File: src/rtl/lidar_frame_processor.sv
// LiDAR frame processor: hunts for the frame header, scans the distance samples
// for max/min angle, validates the XOR checksum and launches the result to the
// UART transmitter via the flashin / tx_busy handshake.
module lidar_frame_processor #(
    parameter int unsigned NUM_SAMPLES  = 8,
    parameter logic [15:0] ALERT_THRESH = 16'd500,
    parameter int unsigned FLASH_CYCLES = 4,
    parameter int unsigned BUSY_TIMEOUT = 8,
    parameter logic [15:0] HEADER       = 16'h55AA
) (
    input  logic        clock,
    input  logic        reset,
    input  logic [7:0]  rx_byte,
    input  logic        rx_valid,
    input  logic        tx_busy,
    output logic [15:0] lidar_header,
    output logic [47:0] data,
    output logic        flashin,
    output logic        frame_err,
    output logic        tx_timeout,
    output logic        busy
);

    typedef enum logic [2:0] {
        StHunt0,
        StHunt1,
        StSampHi,
        StSampLo,
        StCheck,
        StLaunch,
        StWaitBusy,
        StWaitDone
    } state_e;

    state_e      state_q, state_d;
    logic [7:0]  idx_q, idx_d;
    logic [7:0]  chk_q, chk_d;
    logic [7:0]  hi_q, hi_d;
    logic [15:0] max_q, max_d;
    logic [15:0] min_q, min_d;
    logic [7:0]  max_ang_q, max_ang_d;
    logic [7:0]  min_ang_q, min_ang_d;
    logic [15:0] cnt_q, cnt_d;
    logic [47:0] data_q, data_d;
    logic        flash_q, flash_d;
    logic        err_q, err_d;
    logic        tmo_q, tmo_d;

    logic [15:0] sample;
    assign sample = {hi_q, rx_byte};

    // Next-state and datapath decode; every register holds unless a rule fires.
    always_comb begin
        state_d   = state_q;
        idx_d     = idx_q;
        chk_d     = chk_q;
        hi_d      = hi_q;
        max_d     = max_q;
        min_d     = min_q;
        max_ang_d = max_ang_q;
        min_ang_d = min_ang_q;
        cnt_d     = cnt_q;
        data_d    = data_q;
        flash_d   = flash_q;
        err_d     = 1'b0;
        tmo_d     = 1'b0;
        case (state_q)
            StHunt0: begin
                if (rx_valid && rx_byte == HEADER[15:8]) state_d = StHunt1;
            end
            StHunt1: begin
                if (rx_valid) begin
                    if (rx_byte == HEADER[7:0]) begin
                        state_d   = StSampHi;
                        idx_d     = 8'd0;
                        chk_d     = 8'd0;
                        max_d     = 16'h0000;
                        min_d     = 16'hFFFF;
                        max_ang_d = 8'd0;
                        min_ang_d = 8'd0;
                    end else if (rx_byte != HEADER[15:8]) begin
                        // A repeated first header byte keeps us aligned.
                        state_d = StHunt0;
                    end
                end
            end
            StSampHi: begin
                if (rx_valid) begin
                    hi_d    = rx_byte;
                    chk_d   = chk_q ^ rx_byte;
                    state_d = StSampLo;
                end
            end
            StSampLo: begin
                if (rx_valid) begin
                    chk_d = chk_q ^ rx_byte;
                    // Strict compares so ties keep the lowest index.
                    if (sample > max_q) begin
                        max_d     = sample;
                        max_ang_d = idx_q;
                    end
                    if (sample < min_q) begin
                        min_d     = sample;
                        min_ang_d = idx_q;
                    end
                    if (idx_q == 8'(NUM_SAMPLES - 1)) begin
                        state_d = StCheck;
                    end else begin
                        idx_d   = idx_q + 8'd1;
                        state_d = StSampHi;
                    end
                end
            end
            StCheck: begin
                if (rx_valid) begin
                    if (rx_byte == chk_q) begin
                        data_d  = {8'h00, max_ang_q, 8'h00, min_ang_q,
                                   15'h0000, (min_q < ALERT_THRESH)};
                        cnt_d   = 16'd0;
                        state_d = StLaunch;
                    end else begin
                        err_d   = 1'b1;
                        state_d = StHunt0;
                    end
                end
            end
            StLaunch: begin
                // Once started, the flashin burst runs to completion regardless of tx_busy.
                if (flash_q) begin
                    if (cnt_q == 16'(FLASH_CYCLES)) begin
                        flash_d = 1'b0;
                        cnt_d   = 16'd0;
                        state_d = StWaitBusy;
                    end else begin
                        cnt_d = cnt_q + 16'd1;
                    end
                end else if (!tx_busy) begin
                    flash_d = 1'b1;
                    cnt_d   = 16'd1;
                end
            end
            StWaitBusy: begin
                if (tx_busy) begin
                    state_d = StWaitDone;
                end else if (cnt_q == 16'(BUSY_TIMEOUT - 1)) begin
                    tmo_d   = 1'b1;
                    state_d = StHunt0;
                end else begin
                    cnt_d = cnt_q + 16'd1;
                end
            end
            StWaitDone: begin
                if (!tx_busy) state_d = StHunt0;
            end
            default: state_d = StHunt0;
        endcase
    end

    // State register with synchronous reset.
    always_ff @(posedge clock) begin
        if (reset) state_q <= StHunt0;
        else       state_q <= state_d;
    end

    // Datapath and registered output flops with synchronous reset.
    always_ff @(posedge clock) begin
        if (reset) begin
            idx_q     <= 8'd0;
            chk_q     <= 8'd0;
            hi_q      <= 8'd0;
            max_q     <= 16'd0;
            min_q     <= 16'd0;
            max_ang_q <= 8'd0;
            min_ang_q <= 8'd0;
            cnt_q     <= 16'd0;
            data_q    <= 48'd0;
            flash_q   <= 1'b0;
            err_q     <= 1'b0;
            tmo_q     <= 1'b0;
        end else begin
            idx_q     <= idx_d;
            chk_q     <= chk_d;
            hi_q      <= hi_d;
            max_q     <= max_d;
            min_q     <= min_d;
            max_ang_q <= max_ang_d;
            min_ang_q <= min_ang_d;
            cnt_q     <= cnt_d;
            data_q    <= data_d;
            flash_q   <= flash_d;
            err_q     <= err_d;
            tmo_q     <= tmo_d;
        end
    end

    assign lidar_header = HEADER;
    assign data         = data_q;
    assign flashin      = flash_q;
    assign frame_err    = err_q;
    assign tx_timeout   = tmo_q;
    assign busy         = !(state_q == StHunt0 || state_q == StHunt1);

endmodule

File: config.mk
export PLATFORM = ihp-sg13g2
export DESIGN_NAME = lidar_frame_processor
export DESIGN_NICKNAME = d
export VERILOG_FILES = /design/src/rtl/lidar_frame_processor.sv
export SDC_FILE = /design/constraint.sdc
export NUM_CORES = 1
export LEC_CHECK = 0
export ABC_CLOCK_PERIOD_IN_PS = 1500
export BUFFER_PORTS_ARGS = -buffer_cell sg13g2_buf_2
export CORE_ASPECT_RATIO = 0.7
export CORE_UTILIZATION = 50
export CTS_CLUSTER_SIZE = 4
export DETAILED_ROUTE_END_ITERATION = 8
export GPL_ROUTABILITY_DRIVEN = 0
export MAX_ROUTING_LAYER = Metal4
export PLACE_DENSITY = 0.81
export SYNTH_ARGS = -nofsm -noshare
export SYNTH_HDL_FRONTEND = slang
export SYNTH_SLANG_ARGS = --single-unit
File: constraint.sdc
create_clock -name clock -period 1.5 [get_ports clock]
set_input_delay 0.225 -clock clock [delete_from_list [all_inputs] [get_ports clock]]
set_output_delay 0.225 -clock clock [all_outputs]
set_load 0.02 [all_outputs]
== Yosys cells after proc, flatten, opt, wreduce, memory -nomap -nowiden ==
Cells that the tools add are included.

* Eq/ne operators: 33
* Reductions and logical operators: 18
* Muxes and demuxes: 51
* $lt $le $gt $ge: 3
* Bitwise gates (word level): 4
* Add/sub/neg operators: 2

{| class="wikitable"
|+ Operator list
! kind !! number
|-
| $mux 16 || 15
|-
| $mux 8 || 9
|-
| $pmux 16 s2 || 2
|-
| $pmux 8 s2 || 4
|-
| $pmux 16 s3 || 1
|-
| $mux 3 || 14
|-
| $eq 16x3->1 const B || 2
|-
| $ne 2x2->1 const B || 15
|-
| $pmux 3 s8 || 1
|-
| $add 16x1->16 const B || 1
|-
| $gt 16x16->1 || 1
|-
| $lt 16x16->1 || 1
|-
| $lt 16x9->1 const B || 1
|-
| $reduce_and 5->1 || 3
|-
| $eq 3x3->1 const B || 4
|-
| $reduce_and 10->1 || 1
|-
| $ne 3x3->1 const B || 3
|-
| $add 8x1->8 const B || 1
|-
| $eq 8x3->1 const B || 1
|-
| $eq 8x7->1 const B || 1
|-
| $eq 8x8->1 || 1
|-
| $eq 8x8->1 const B || 1
|-
| $ne 8x7->1 const B || 1
|-
| $xor 8x8->8 || 1
|-
| other kinds (17) || 26
|}

* Output and inout bits: 68
* Flip-flop bits (word level): 111
* Word-level logic and storage cells: 124

== Longest topological paths before layout ==
Gate-level depths: netlist of the first run.

* Word-level depth: 5
* Depth in mapped cells: 10
* Depth with buffers taken out: 7

== Worst setup path after synthesis of the first run ==
Ideal clock, no wire load.

* Path kind: input port to flip-flop
* Start point: input port rx_byte[4]
* End point: register min_q[14]
* Path buffers: 3
* Arrival time: 1,334 ps
* Cell stages on the path: 10
* Path slack: 28 ps
* Cell sequence: buf_8 -> nand2b_1 -> nor4_2 -> o21ai_1 -> nand2b_1 -> nor2_2 -> a221oi_1 -> buf_4 -> buf_8 -> a221oi_1

* Word-level cells in the longest chain between the ends: 3
* Elaborated cells on any way between the ends: 5
* Classes of those cells: 1 x order compare; 3 x eq/ne; 1 x reduce/logical

{| class="wikitable"
|+ RTL lines
! item !! RTL line !! RTL
|-
| start, declared || 13 || <nowiki>input logic [7:0] rx_byte,</nowiki>
|-
| $lt 16x16->1 / $eq 8x8->1 (equally long branches) || 102, 73 ||
|-
| $ne 2x2->1 (no line) || - ||
|-
| $reduce_and 5->1 (no line) (*) || - ||
|-
| end signal, assigned || 185 || <nowiki>min_q <= min_d;</nowiki>
|-
| end, declared || 40 || <nowiki>logic [15:0] min_q, min_d;</nowiki>
|}

Every way passes the cells marked *; elsewhere a longest branch is shown, timed or not.
A chain may end at the register's enable or synchronous reset.

== Final worst setup path of the first run ==
* Start point: register hi_q[4]
* End point: register max_q[14]

* Word-level cells in the longest chain between the ends: 3

{| class="wikitable"
|+ RTL lines
! item !! RTL line !! RTL
|-
| start, declared || 38 || <nowiki>logic [7:0] hi_q, hi_d;</nowiki>
|-
| start signal, assigned || 183 || <nowiki>hi_q <= hi_d;</nowiki>
|-
| $gt 16x16->1 || 98 || <nowiki>if (sample > max_q) begin</nowiki>
|-
| $ne 2x2->1 (no line) || - ||
|-
| $reduce_and 5->1 (no line) || - ||
|-
| end signal, assigned || 184 || <nowiki>max_q <= max_d;</nowiki>
|-
| end, declared || 39 || <nowiki>logic [15:0] max_q, max_d;</nowiki>
|}

No other way between the ends.

==> results of run 1 <==
==> worst max-delay path: stages (launching register included) <==
cell             delay, ps
sg13g2_dfrbpq_2        190
sg13g2_nand2b_2        100
sg13g2_and4_1          200
sg13g2_nand4_1         120
sg13g2_buf_4           120
sg13g2_buf_1            80
sg13g2_nor2_2           60
sg13g2_a21oi_2          90
sg13g2_o21ai_1         110
sg13g2_buf_8           150
sg13g2_buf_8            80
sg13g2_mux2_1          150
==> what timing repair did <==
item,in CTS,in global routing
pin swaps,18,42
setup buffers,5,19
gates resized for setup,41,38
setup endpoints to repair,77,90
endpoints found under the hold margin,0,0
==> power by group through the flow <==
| stage | Sequential [mW] | Clock [mW] | Combinational, mW |
|---|---|---|---|
| floorplan | 4.04 | 0 | 0.188 |
| global placement | 4.04 | 0 | 0.220 |
| detailed placement | 4.04 | 0 | 0.224 |
| CTS | 4.00 | 2.48 | 0.227 |
| global route | 4.00 | 2.59 | 0.272 |
| finish | 4.01 | 2.45 | 0.245 |
==> cells by family (layout without fill, tap and decap cells) <==
| kind of cell | count (synthesis) | count (layout) | share of synthesized area [%] |
|---|---|---|---|
| xor gates and xnor gates | 21 | 21 | 2.463 |
| AOI/OAI and AO/OA | 139 | 139 | 11.90 |
| buffers and inverters | 156 | 283 | 9.282 |
| muxes | 58 | 58 | 8.505 |
| and+or+nand+nor | 316 | 316 | 23.78 |
| other | 2 | 158 | 0.1173 |
| DFF | 111 | 111 | 43.95 |
==> cell type report <==
class	count	area [sq um]
clock buffer	17	749.3
fill	1219	8484
sequential	111	5470
timing repair buffer	215	2036
clock inverter	1	5.443
inverter	50	274.0
tie	158	1147
multi-input combinational	534	5955
==> cells in the final DEF (no fill, tap or decap), types with 6 or more instances in the layout <==
cell type        count
sg13g2_tiehi       119
sg13g2_nor4_2       17
sg13g2_nor3_1       26
sg13g2_nor2_1       52
sg13g2_a21o_1        6
sg13g2_nand2b_1     39
sg13g2_nor2b_1      40
sg13g2_dfrbpq_2     18
sg13g2_buf_16       17
sg13g2_nor4_1        7
sg13g2_tielo        39
sg13g2_nor2_2        6
sg13g2_o21ai_1      60
sg13g2_a21oi_1      29
sg13g2_nand3b_1      9
sg13g2_xnor2_1      16
sg13g2_nand4_1      10
sg13g2_and2_1       40
sg13g2_or3_1         6
sg13g2_dfrbpq_1     93
sg13g2_a221oi_1     31
sg13g2_nand3_1      16
sg13g2_buf_2        58
sg13g2_buf_1       129
sg13g2_buf_4        12
sg13g2_inv_1        50
sg13g2_a22oi_1       9
sg13g2_mux2_1       58
sg13g2_nand2_1      27
sg13g2_buf_8        16
==> path summary, 6_finish.rpt <==
kind	endpoint	cells past startpoint	slack, ps	startpoint
worst min register to register	data[0]$_SDFFE_PP0P_	2	300	data[0]$_SDFFE_PP0P_
worst max register to register	max_q[14]$_SDFFE_PP0P_	11	-70	hi_q[4]$_SDFFE_PP0P_
worst max-delay path	max_q[14]$_SDFFE_PP0P_	11	-70	hi_q[4]$_SDFFE_PP0P_
worst min-delay path	tx_timeout$_SDFF_PP0_	2	130	tx_busy
==> flip-flops by register name, indices dropped and copies added, names as in the netlist <==
| signal | flops |
|---|---|
| tx_timeout | 1 |
| chk_q | 8 |
| flashin | 1 |
| max_ang_q | 8 |
| data | 17 |
| state_q | 3 |
| min_ang_q | 8 |
| min_q | 16 |
| hi_q | 8 |
| idx_q | 8 |
| max_q | 16 |
| cnt_q | 16 |
| frame_err | 1 |
==> per-layer routing <==
metal	vias to the layer above	share of wire (%)
Metal1	3216	-
Metal2	2808	51
Metal3	178	46
Metal5	-	0
Metal4	0	3.2
==> results by stage, run 1 <==
Clock tree:
- Clock-pin slew was measured on the worst setup and hold paths at 30 ps.
- The clock tree from TritonCTS is done.
- The deepest clock path buffer count is 2.
- The clock network latency to the later pin of the worst-skew pair is 300 ps.
- The clock sink count is 111.
- In this run the clock root is driven by a sg13g2_buf_8.
- The number of buffers added to fix hold violations after cts is 0.
- The H-tree was split into 4 levels.
- Buffers inserted during clock tree synthesis total 17.

Timing:
- The post-route clock skew is ~8.1 ps.
- Setup repair after global routing could not meet its margin everywhere.
- The final hold violation count was 0.
- Across all hold checks on the routed design, the worst slack comes to about 130 ps.
- After layout, the minimum clock period comes to 1573 ps.
- At the pin with the least slew margin, the transition time is ~420 ps.
- Setup slack on the critical path of the routed design comes to -72.81 ps.
- The max-slew violation total from the final report is 0.
- The highest attainable clock frequency is about 0.64 GHz.
- The number of max-fanout violations in the final report is 1.
- The relative max-transition margin is 83.08%.
- The final setup TNS is -1874 ps.
- Dividing the final minimum period by the clock period gives 104.9%.
- Setup violations remaining at the end of the flow were counted as 53.

Placed design:
- The number of placed instances with taps included is roughly 1000.
- The half-perimeter wire length after placement is about 20000 microns.
- After detailed placement, the total cell area comes to between 10000 and 15000 sq um.
- The count of buffers inserted at the top-level ports is 32.
- The worst setup timing slack at the placement stage is -282.3 ps.

Drt:
- The detailed router finished its first iteration with about 340 violations.
- Wire segments on Metal4 add up to between 800 and 900 microns in the final route.
- The routed wire length on Metal3 is 11840 microns.
- The routed layout has about 6200 vias.
- The detail route stage leaves a number of antenna-violating nets equal to 0.
- After detailed routing, the average wire length per cell comes to 23.91 microns.
- In the routed design, unresolved DRC markers number 0.
- The routed length on Metal2 is 13290 microns.
- For this run, the detailed router's first-pass iteration total came to 5.
- After detailed routing, the total wire length is around 26000 microns.
- The detail-routed via count per cell is ~5.7.

Synth:
- The number of distinct library cells after synthesis is 35.
- After synthesis, the mean cell area works out to roughly 15 sq um.
- Ranked by instance count, the synthesized netlist is headed by sg13g2_dfrbpq_1, sg13g2_buf_1, sg13g2_o21ai_1.
- In the synthesized netlist the dominant register cell turns out to be sg13g2_dfrbpq_1.
- The mapped netlist covers around 12000 sq um.
- Synthesis handed over a netlist of 803 instances.
- The largest area contributor in the synthesized netlist is sg13g2_dfrbpq_1.
- The fraction of the yosys area taken by sequential cells is 43.95%.
- The number of synthesized register bits is 111.
- For this run, the number of Yosys warnings is 1.
- Yosys attributes the largest share of cell area to sg13g2_dfrbpq_1, sg13g2_mux2_1, sg13g2_buf_1.
- The most frequent cell after synthesis is sg13g2_dfrbpq_1.
- The area share of the largest cell type after synthesis is between 40% and 50%.

Pwr:
- The part of the power in the clock network is 36.6%.
- The design draws 6.701 mW.
- The net switching power is around 1.0 mW.
- The internal portion of the total power is roughly 5.7 mW.
- The analysis attributes to cell leakage a power of roughly 620 nW.
- The combinational share of power is under 10%.
- Sequential cells burn between 50 and 60% of the power.
- Dividing total power by cell area gives a power density of between 400 and 500 nW/um^2.
- The worst-case IR drop observed on VDD is 15.61 mV.
- In this run switching power makes up between 10% and 20% of total power.

Layout:
- The utilization of the core after routing is between 60% and 70%.
- The final design area excluding fillers is around 16000 sq um.
- The finished layout holds roughly 1100 standard cells, fillers aside.
- From synthesis to final layout, the design area changed by 26.36%.
- The final layout contains 1099 nets.
- The number of antenna diodes in the final layout is 0.
- Of the cells placed in the final design, the portion with a size suffix greater than 1 is between 10% and 20%.

GRT:
- The global-route congestion overflow total is 0.
- The maximum number of pins on one net before global-route repair is 17.
- The via count of the first global-routing pass is about 6400.
- The global-route usage over all layers is 12.66%.
- For this run, global-route usage on Metal4 was measured as less than 1%.
- The first global-routing pass estimated ~41000 microns of wire.
- The number of antenna violations at the first check in global routing is 0.
- Global routing consumed, on the Metal3 layer, around 16% of the routing resources.
- Global routing used about 22% of the available Metal2 tracks.
- Metal2 is the most crowded layer.

Floorplan:
- The number of well-tap cells placed is 0.
- In this run the core area contains 34 standard-cell rows.
- The die boundary width is roughly 220 microns.
- For this configuration, the core starts out at a cell density of about half.
- The die covers 37160 sq um.
- The floorplan step set the die height to approximately 170 microns.
- The core region is between 20000 and 25000 sq um.
- The number of top-level pins is 80.

Worst setup path:
- The worst setup path is of the flip-flop to flip-flop kind.
- Of all nets on the critical path, the largest fanout is 4.
- The arrival time of data at the critical path endpoint is 1750 ps.
- STA classifies the critical path endpoint as a flip-flop.
- The required time of the critical path is about 1700 ps.
- STA classifies the critical path startpoint as a flip-flop.

Run status:
- The checks that failed: max-fanout violations, negative setup slack.
- The run finished, with violations left.

Hold path:
- The worst min-delay path class is input pin to flip-flop.

Run:
- The tool flagged a number of max-cap violations equal to 0.
No activity file was read; power rests on OpenSTA's default activity.
==> run 2: changes to the inputs <==
Settings changed: CORE_UTILIZATION 50 to 54, PLACE_DENSITY 0.81 to 0.86.
==> run 2 against run 1 <==
Net effect:
- worst setup slack gained 2.6 ps
- non-clock buffer count shrank 11
- critical endpoint is now cnt_q[11]$_SDFFE_PP0P_
- combinational power is essentially flat
- hold slack lost 18 ps
- via count shrank 0.94%
- largest power group unchanged
- critical path depth is the same
- utilization grew 4.0 points
- sequential power is essentially flat
- highest routed layer unchanged
- wire length grew 0.55%
- the run still ends with max-fanout violations, negative setup slack unresolved
==> results by stage, run 2 (same netlist as run 1, synthesis figures left out) <==
Floorplan:
- The placeable core region is approximately 23000 sq um.
- Measured along the y axis, the die boundary spans 161.7 microns.
- The flow inserted 0 tap cells.
- The initial utilization of the core area, before any placement, comes to 54.96%.
- The die boundary width is roughly 220 microns.
- The initialized floorplan defines 33 standard-cell rows.
- The floorplan step defined a die boundary enclosing between 30000 and 40000 sq um.
- The number of top-level pins is 80.

Run status:
- The checks that failed: max-fanout violations, negative setup slack.
- The flow ran to the end, but the final reports show violations.

GRT:
- The first global-routing pass estimated 40590 microns of wire.
- The via count of the first global-routing pass was roughly 6300.
- The maximum number of pins on one net before global-route repair is 17.
- The global-route usage over all layers is 13.73%.
- The number of antenna violations at the first check in global routing is 0.
- The total overflow left after global routing is 0.

Hold path:
- The worst hold path begins at reset.
- In this run the worst hold path is classified as input pin to flip-flop.

Layout:
- The number of antenna diodes in the final layout is 0.
- The leading cell type in the layout, fill and taps excluded is sg13g2_buf_1.
- Relative to the synthesized area, the layout overhead comes to 25.25%.
- The number of fill cells is roughly 1100.
- The register with the most flip-flops in the layout has 17 of them.
- The post-layout net count is about 1100.
- In the layout the commonest cells are sg13g2_buf_1, sg13g2_tiehi, sg13g2_dfrbpq_1, sg13g2_buf_2, sg13g2_o21ai_1.
- Cells with a size suffix above 1 make up between 10 and 15% of the layout.
- The final non-filler cell total is approximately 1100.

Timing:
- The final hold violation count is 0.
- Adding up every negative setup slack in the final design gives -1167 ps.
- The number of max-fanout violations in the final report is 1.
- Headroom to the max-slew limit came out at about nine tenths.
- After layout, the worst path uses 104.7% of the clock period.
- The setup slack of the critical path after layout is -70.22 ps.
- Setup repair after global routing could not meet its margin everywhere.
- The max-slew violation total from the final report is 0.
- Counting I/O delays and the setup requirement, the final critical path takes 1570 ps.
- The number of failing setup endpoints in the final timing report is 33.
- For the pin with the worst max-slew slack, the measured transition is 289.7 ps.
- The post-route clock skew is between 6 and 7 ps.
- Timing would allow up to 0.6369 GHz.

Drt:
- The number of optimization iterations in the first detailed-route pass is 4.
- After detailed routing, the average wire length per cell comes to around 24 microns.
- The number of DRC violations after detailed-routing iteration 0 is between 300 and 400.
- The routed layout has 6144 vias.
- The total wire length is between 20000 and 30000 microns.
- The detailed-route DRC error count is 0.
- Using the TritonRoute via totals, the vias-per-cell ratio works out to ~5.7.
- The number of nets with antenna violations after detailed routing is 0.

Worst setup path:
- Walking the worst path, the cells encountered are xnor2_1, nand3_1, nor4_2, buf_2, a21oi_2, buf_8, buf_2, buf_1, nor4_2, xnor2_1, nor2_2.
- The launch point of the critical path is chk_q[3]$_SDFFE_PP0P_.
- On the critical path, the stage with the largest delay is an instance of sg13g2_nor4_2.
- The type of the worst setup path is flip-flop to flip-flop.
- The critical path contains buffers and inverters numbering 4 combined.
- The arrival time of data at the critical path endpoint is between 1500 and 2000 ps.
- The largest fanout on the critical path is 6.
- The category of cells accounting for the largest share of critical-path delay is simple AND/OR/NAND/NOR gates.
- The required time of the critical path is 1680 ps.
- The worst register-to-register path begins at chk_q[3]$_SDFFE_PP0P_.
- The element type at the critical path end is a flip-flop.
- For this run, the slowest stage of the critical path takes ~220 ps.
- The element type at the critical path start is a flip-flop.

Clock tree:
- Clock-pin slew was measured on the worst setup and hold paths at about 30 ps.
- The clock passes through at most 2 buffers.
- Counting the buffers created by CTS gives 17.
- The total number of H-tree levels is 4.
- The CTS root buffer is sg13g2_buf_8.
- For this design, the sink count on the clock tree is roughly 110.
- TritonCTS built the clock tree.
- The clock network latency to the later pin of the worst-skew pair is approximately 300 ps.

Pwr:
- Across the VDD grid, the largest voltage drop is 8.791 mV.
- The power density relative to cell area is 432.0 nW/um^2.
- The leakage dissipation is 528.2 nW.

Placed design:
- The count of buffers inserted at the top-level ports is 32.
- The number of placed instances, taps included, is roughly 1000.
- The half-perimeter wire length after placement is between 15000 and 20000 microns.

Run:
- Across the run, the number of max-cap violations was 0.
==> run 2: changes by cell type in the layout (fill, tap and decap cells not counted), sizes merged <==
cell | before | now
buf | 232 | 221
==> run 2: stage by stage <==
| stage | instance area [sq um] | util [%] | power, mW | hold slack [ps] | setup slack [ps] |
|---|---|---|---|---|---|
| floorplan | 13510 | - | 4.231 | 274.4 | 27.91 |
| global route | 15500 | 68.84 | 6.858 | 117.0 | -194.6 |
| detailed placement | 14150 | 62.83 | 4.266 | 292.0 | -214.2 |
| finish | 15500 | 68.84 | 6.695 | 115.3 | -70.22 |
| CTS | 14990 | 66.59 | 6.703 | 100.3 | -64.60 |
| global placement | 14150 | 62.83 | 4.262 | 289.6 | -131.9 |
==> run 2: final timing paths <==
| path | to | cells after the start | slack (ps) |
|---|---|---|---|
| max | cnt_q[11]$_SDFFE_PP0P_ | 11 | -70 |
| max reg2reg | cnt_q[11]$_SDFFE_PP0P_ | 11 | -70 |
| min reg2reg | min_q[0]$_SDFFE_PP0P_ | 2 | 310 |
| min | idx_q[7]$_SDFFE_PP0P_ | 2 | 120 |
==> run 2: per-layer routing <==
layer	track usage, %	wire length (microns)
Metal2	24.22	13620
Metal3	16.19	11420
Metal4	0.1635	1066
Metal5	-	0
==> run 2: timing repair <==
action                                  CTS  global route
endpoints found under the setup margin   45            84
cloned                                    0             0
hold buffers                              0             0
pin swaps                                13            61
setup buffers                             6            17
gates resized for setup                  13            57
==> run 2: report_power, final <==
part / switching [mW] / total, mW / internal (mW)
clock network: 0.842 / 2.44 / 1.60
logic: 0.190 / 0.248 / 0.0575
registers: 0.0000674 / 4.01 / 4.01
total: 1.03 / 6.70 / 5.66
==> run 2: layout make-up <==
class | count | area [sq um] | share of cell area [%]
sequential | 111 | 5463 | 35.25
clock buffer | 17 | 749.3 | 4.835
clock inverter | 1 | 5.443 | 0.03512
tie | 158 | 1147 | 7.399
inverter | 50 | 272.2 | 1.756
timing repair buffer | 204 | 1911 | 12.33
multi-input combinational | 534 | 5951 | 38.40
==> run 3: changes to the inputs <==
Settings changed: BUFFER_PORTS_ARGS -buffer_cell sg13g2_buf_2 to -buffer_cell sg13g2_buf_4.
==> run 3 against run 2 <==
Net effect:
- clock-buffer cell count is the same
- utilization grew 0.85 points
- die area is the same
- the flow still finishes with violations (max-fanout violations, negative setup slack)
- maximum frequency grew 2.3%
- first-iteration DRC count grew 5.0%
- flip-flop and latch count is the same
- register-to-register slack gained 40 ps
- combinational power grew 2%
- global-route usage shrank 0.17 points
- sequential share of layout area shrank 0.47 points
- via count shrank 1.5%
- critical endpoint is now cnt_q[2]$_SDFFE_PP0P_
- clock skew shrank 2.5 ps
==> results by stage, run 3 (same netlist as run 1, synthesis figures left out) <==
Timing:
- The max-slew violation total from the final report is 0.
- On the final layout, the worst clock skew is around 4.4 ps.
- Setup violations remaining at the end of the flow were counted as 15.
- The number of max-fanout violations in the final report came to 1.
- At the pin with the least slew margin, the transition time is roughly 420 ps.
- The final hold violation count is 0.
- Subtracting the final worst setup slack from the clock period gives 1534 ps.
- The post-route clock period utilization is 102.3%.
- The highest attainable clock frequency is between 0.6 and 0.7 GHz.
- The relative max-transition margin is between 80% and 90%.
- Setup slack on the critical path of the routed design comes to -34.25 ps.
- The final setup TNS is -185.6 ps.
- Setup repair after global routing could not meet its margin everywhere.

Floorplan:
- Pin placement for this block handled 80 I/O pins.
- Once the floorplan was initialized, standard cells occupied roughly 55% of the core.
- Across the placement rows, the number of tap cells is 0.
- The core region is between 20000 and 25000 sq um.
- The floorplan step set the die width to approximately 220 microns.
- The initialized floorplan defines 33 standard-cell rows.
- The die extent in y is 161.7 microns.
- The floorplan step defined a die boundary enclosing between 30000 and 40000 sq um.

Worst setup path:
- The endpoint identified for the worst register-to-register timing path is cnt_q[2]$_SDFFE_PP0P_.
- The worst setup path is captured at a flip-flop.
- The required time of the critical path is roughly 1700 ps.
- Walking the worst path, the cells encountered are nand2b_1, nand4_1, nor4_2, buf_2, a21oi_2, buf_8, or3_1, or3_1, a21oi_2.
- In this run the critical register-to-register path is launched from chk_q[1]$_SDFFE_PP0P_.
- The largest fanout on the critical path is 5.
- In this design, the stage delay of the slowest critical-path cell is about 200 ps.
- The path depth of the worst reg2reg path is 9.
- The element type at the critical path start is a flip-flop.
- The category of cells accounting for the largest share of critical-path delay is simple AND/OR/NAND/NOR gates.
- Counting buffers and inverters, the worst setup path is 9 cells deep.
- The number of buffers and inverters on the critical path is 2.
- The critical path is of the flip-flop to flip-flop type.
- Among all stages on the critical path, the largest delay is contributed by sg13g2_dfrbpq_2.
- The arrival time of data at the critical path endpoint is 1710 ps.
- The launch point of the critical path is chk_q[1]$_SDFFE_PP0P_.
- The critical path ends at cnt_q[2]$_SDFFE_PP0P_.
- The register-to-register path setup slack is -30 ps.

GRT:
- After global routing the overflow that remains totals 0.
- The maximum number of pins on one net before global-route repair is 17.
- Across every metal layer, demand over resource in global routing totals 13.56%.
- The number of antenna violations at the first check in global routing came to 0.
- The global-route wire length before repair is just over 40000 microns.
- The via count of the first global-routing pass is ~6300.

Clock tree:
- The H-tree was split into 4 levels.
- Clock-pin slew was measured on the worst setup and hold paths at roughly 30 ps.
- The CTS root buffer is sg13g2_buf_8.
- The clock passes through at most 2 buffers.
- TritonCTS built the clock tree.
- The clock sink count is 111.
- Buffers inserted during clock tree synthesis total 17.
- At the later pin of the worst-skew pair, clock insertion delay measures 300 ps.

Layout:
- Summing all non-filler instances in the final layout gives an area of 15690 sq um.
- The utilization of the core after routing is ~70%.
- From synthesis to final layout, the design area changed by 26.79%.
- In the layout the commonest cells are sg13g2_tiehi, sg13g2_buf_1, sg13g2_dfrbpq_1, sg13g2_o21ai_1, sg13g2_mux2_1.
- Fill cells in the final layout number approximately 1000.
- The post-layout net count is between 1000 and 1500.
- The fraction of final layout cells sized beyond drive strength 1 is 13.81%.
- The antenna cell count is 0.
- The library cell used most frequently in the layout, excluding fill and tap cells, is sg13g2_tiehi.
- The number of flip-flops under the largest register name is 17.

Pwr:
- The part of the power in the clock network is between 30% and 40%.
- Of the total power, registers draw a little under 60%.
- The analysis attributes to net switching a power of 1.042 mW.
- The combinational share of power is approximately 3.8%.
- Cell internal power was estimated by the tool at between 5 and 6 mW.
- The worst-case IR drop observed on VDD is between 5 and 6 mV.
- The analysis attributes to cell leakage a power of roughly 520 nW.
- The switching part of the total is between 10% and 20%.
- For this design the ratio of total power to cell area is 427.9 nW/um^2.

Placed design:
- The instance area at placement is approximately 14000 sq um.
- The half-perimeter wire length after placement is ~19000 microns.
- Buffers placed on the I/O ports in this run total 32.
- At the placement stage, the worst setup path has a slack of -146.5 ps.

Drt:
- Once detail routing completed, the nets flagged for antenna violations numbered 0.
- The routed layout has 6054 vias.
- The number of DRC violations after detailed-routing iteration 0 is between 400 and 500.
- The detail-routed via count per cell is between 5 and 6.
- Dividing the detail-routed wire length by the instance count gives 23.89 microns.
- After detailed routing, the number of remaining DRC violations is 0.
- Before antenna repair, the detailed router went through 4 iterations.
- The total wire length is 25610 microns.

Hold path:
- Along the worst hold path, the cell count comes to 2.
- The worst min-delay path class is input pin to flip-flop.
- The critical hold path startpoint is tx_busy.

Run status:
- The checks that failed: max-fanout violations, negative setup slack.
- The flow ran to the end, but the final reports show violations.

Run:
- The tool flagged a number of max-cap violations equal to 0.
[run 3: area by class of cell]
| class | instances | area, sq um | area share (%) |
|---|---|---|---|
| tie | 158 | 1147 | 7.309 |
| timing repair buffer | 201 | 2107 | 13.43 |
| clock buffer | 17 | 749.3 | 4.776 |
| sequential | 111 | 5456 | 34.78 |
| clock inverter | 1 | 5.443 | 0.03469 |
| multi-input combinational | 534 | 5949 | 37.92 |
| inverter | 50 | 275.8 | 1.758 |
[run 3: power by group through the flow]
stage | combinational, mW | sequential [mW] | clock (mW)
floorplan | 0.188 | 4.04 | 0
global placement | 0.227 | 4.04 | 0
detailed placement | 0.230 | 4.04 | 0
CTS | 0.233 | 4.00 | 2.48
global route | 0.280 | 4.00 | 2.59
finish | 0.253 | 4.01 | 2.45
[run 3: worst min-delay path by stage]
| stage | to | slack [ps] |
|---|---|---|
| finish | tx_timeout$_SDFF_PP0_ | 100 |
| global route | tx_timeout$_SDFF_PP0_ | 80 |
| CTS | tx_timeout$_SDFF_PP0_ | 70 |
| detailed placement | min_q[0]$_SDFFE_PP0P_ | 290 |
| global placement | min_q[0]$_SDFFE_PP0P_ | 290 |
| floorplan | min_q[0]$_SDFFE_PP0P_ | 270 |
[run 3: routing by layer]
layer	routed length, microns	vias to the layer above	track usage (%)
Metal5	0	-	-
Metal4	871	0	0.08806
Metal3	11390	160	16.49
Metal2	13350	2717	23.35
Metal1	-	3177	-
[run 3: metrics by stage]
| stage | cells | power [mW] | hold WS, ps |
|---|---|---|---|
| after floorplan | 959 | 4.231 | 274.4 |
| final | 1072 | 6.713 | 103.6 |
| after global routing | 1072 | 6.872 | 77.82 |
| after global placement | 1038 | 4.270 | 293.1 |
| after detailed placement | 1038 | 4.273 | 293.6 |
| after CTS | 1059 | 6.714 | 67.10 |
[run 3: worst register-to-register path: cells and delay by family, from the launching register on]
family	cells	stage delay, ps
flip-flops	1	200
buffers and inverters	2	260
AO/OA/AOI/OAI	2	190
AND/OR/NAND/NOR	5	770
[run 3: repair_timing]
item                                   CTS  global route
setup buffers                            3            14
setup endpoints to repair               43            83
hold buffers                             0             0
gates resized for setup                 13            48
pin swaps                               15            42
endpoints found under the hold margin    0             0
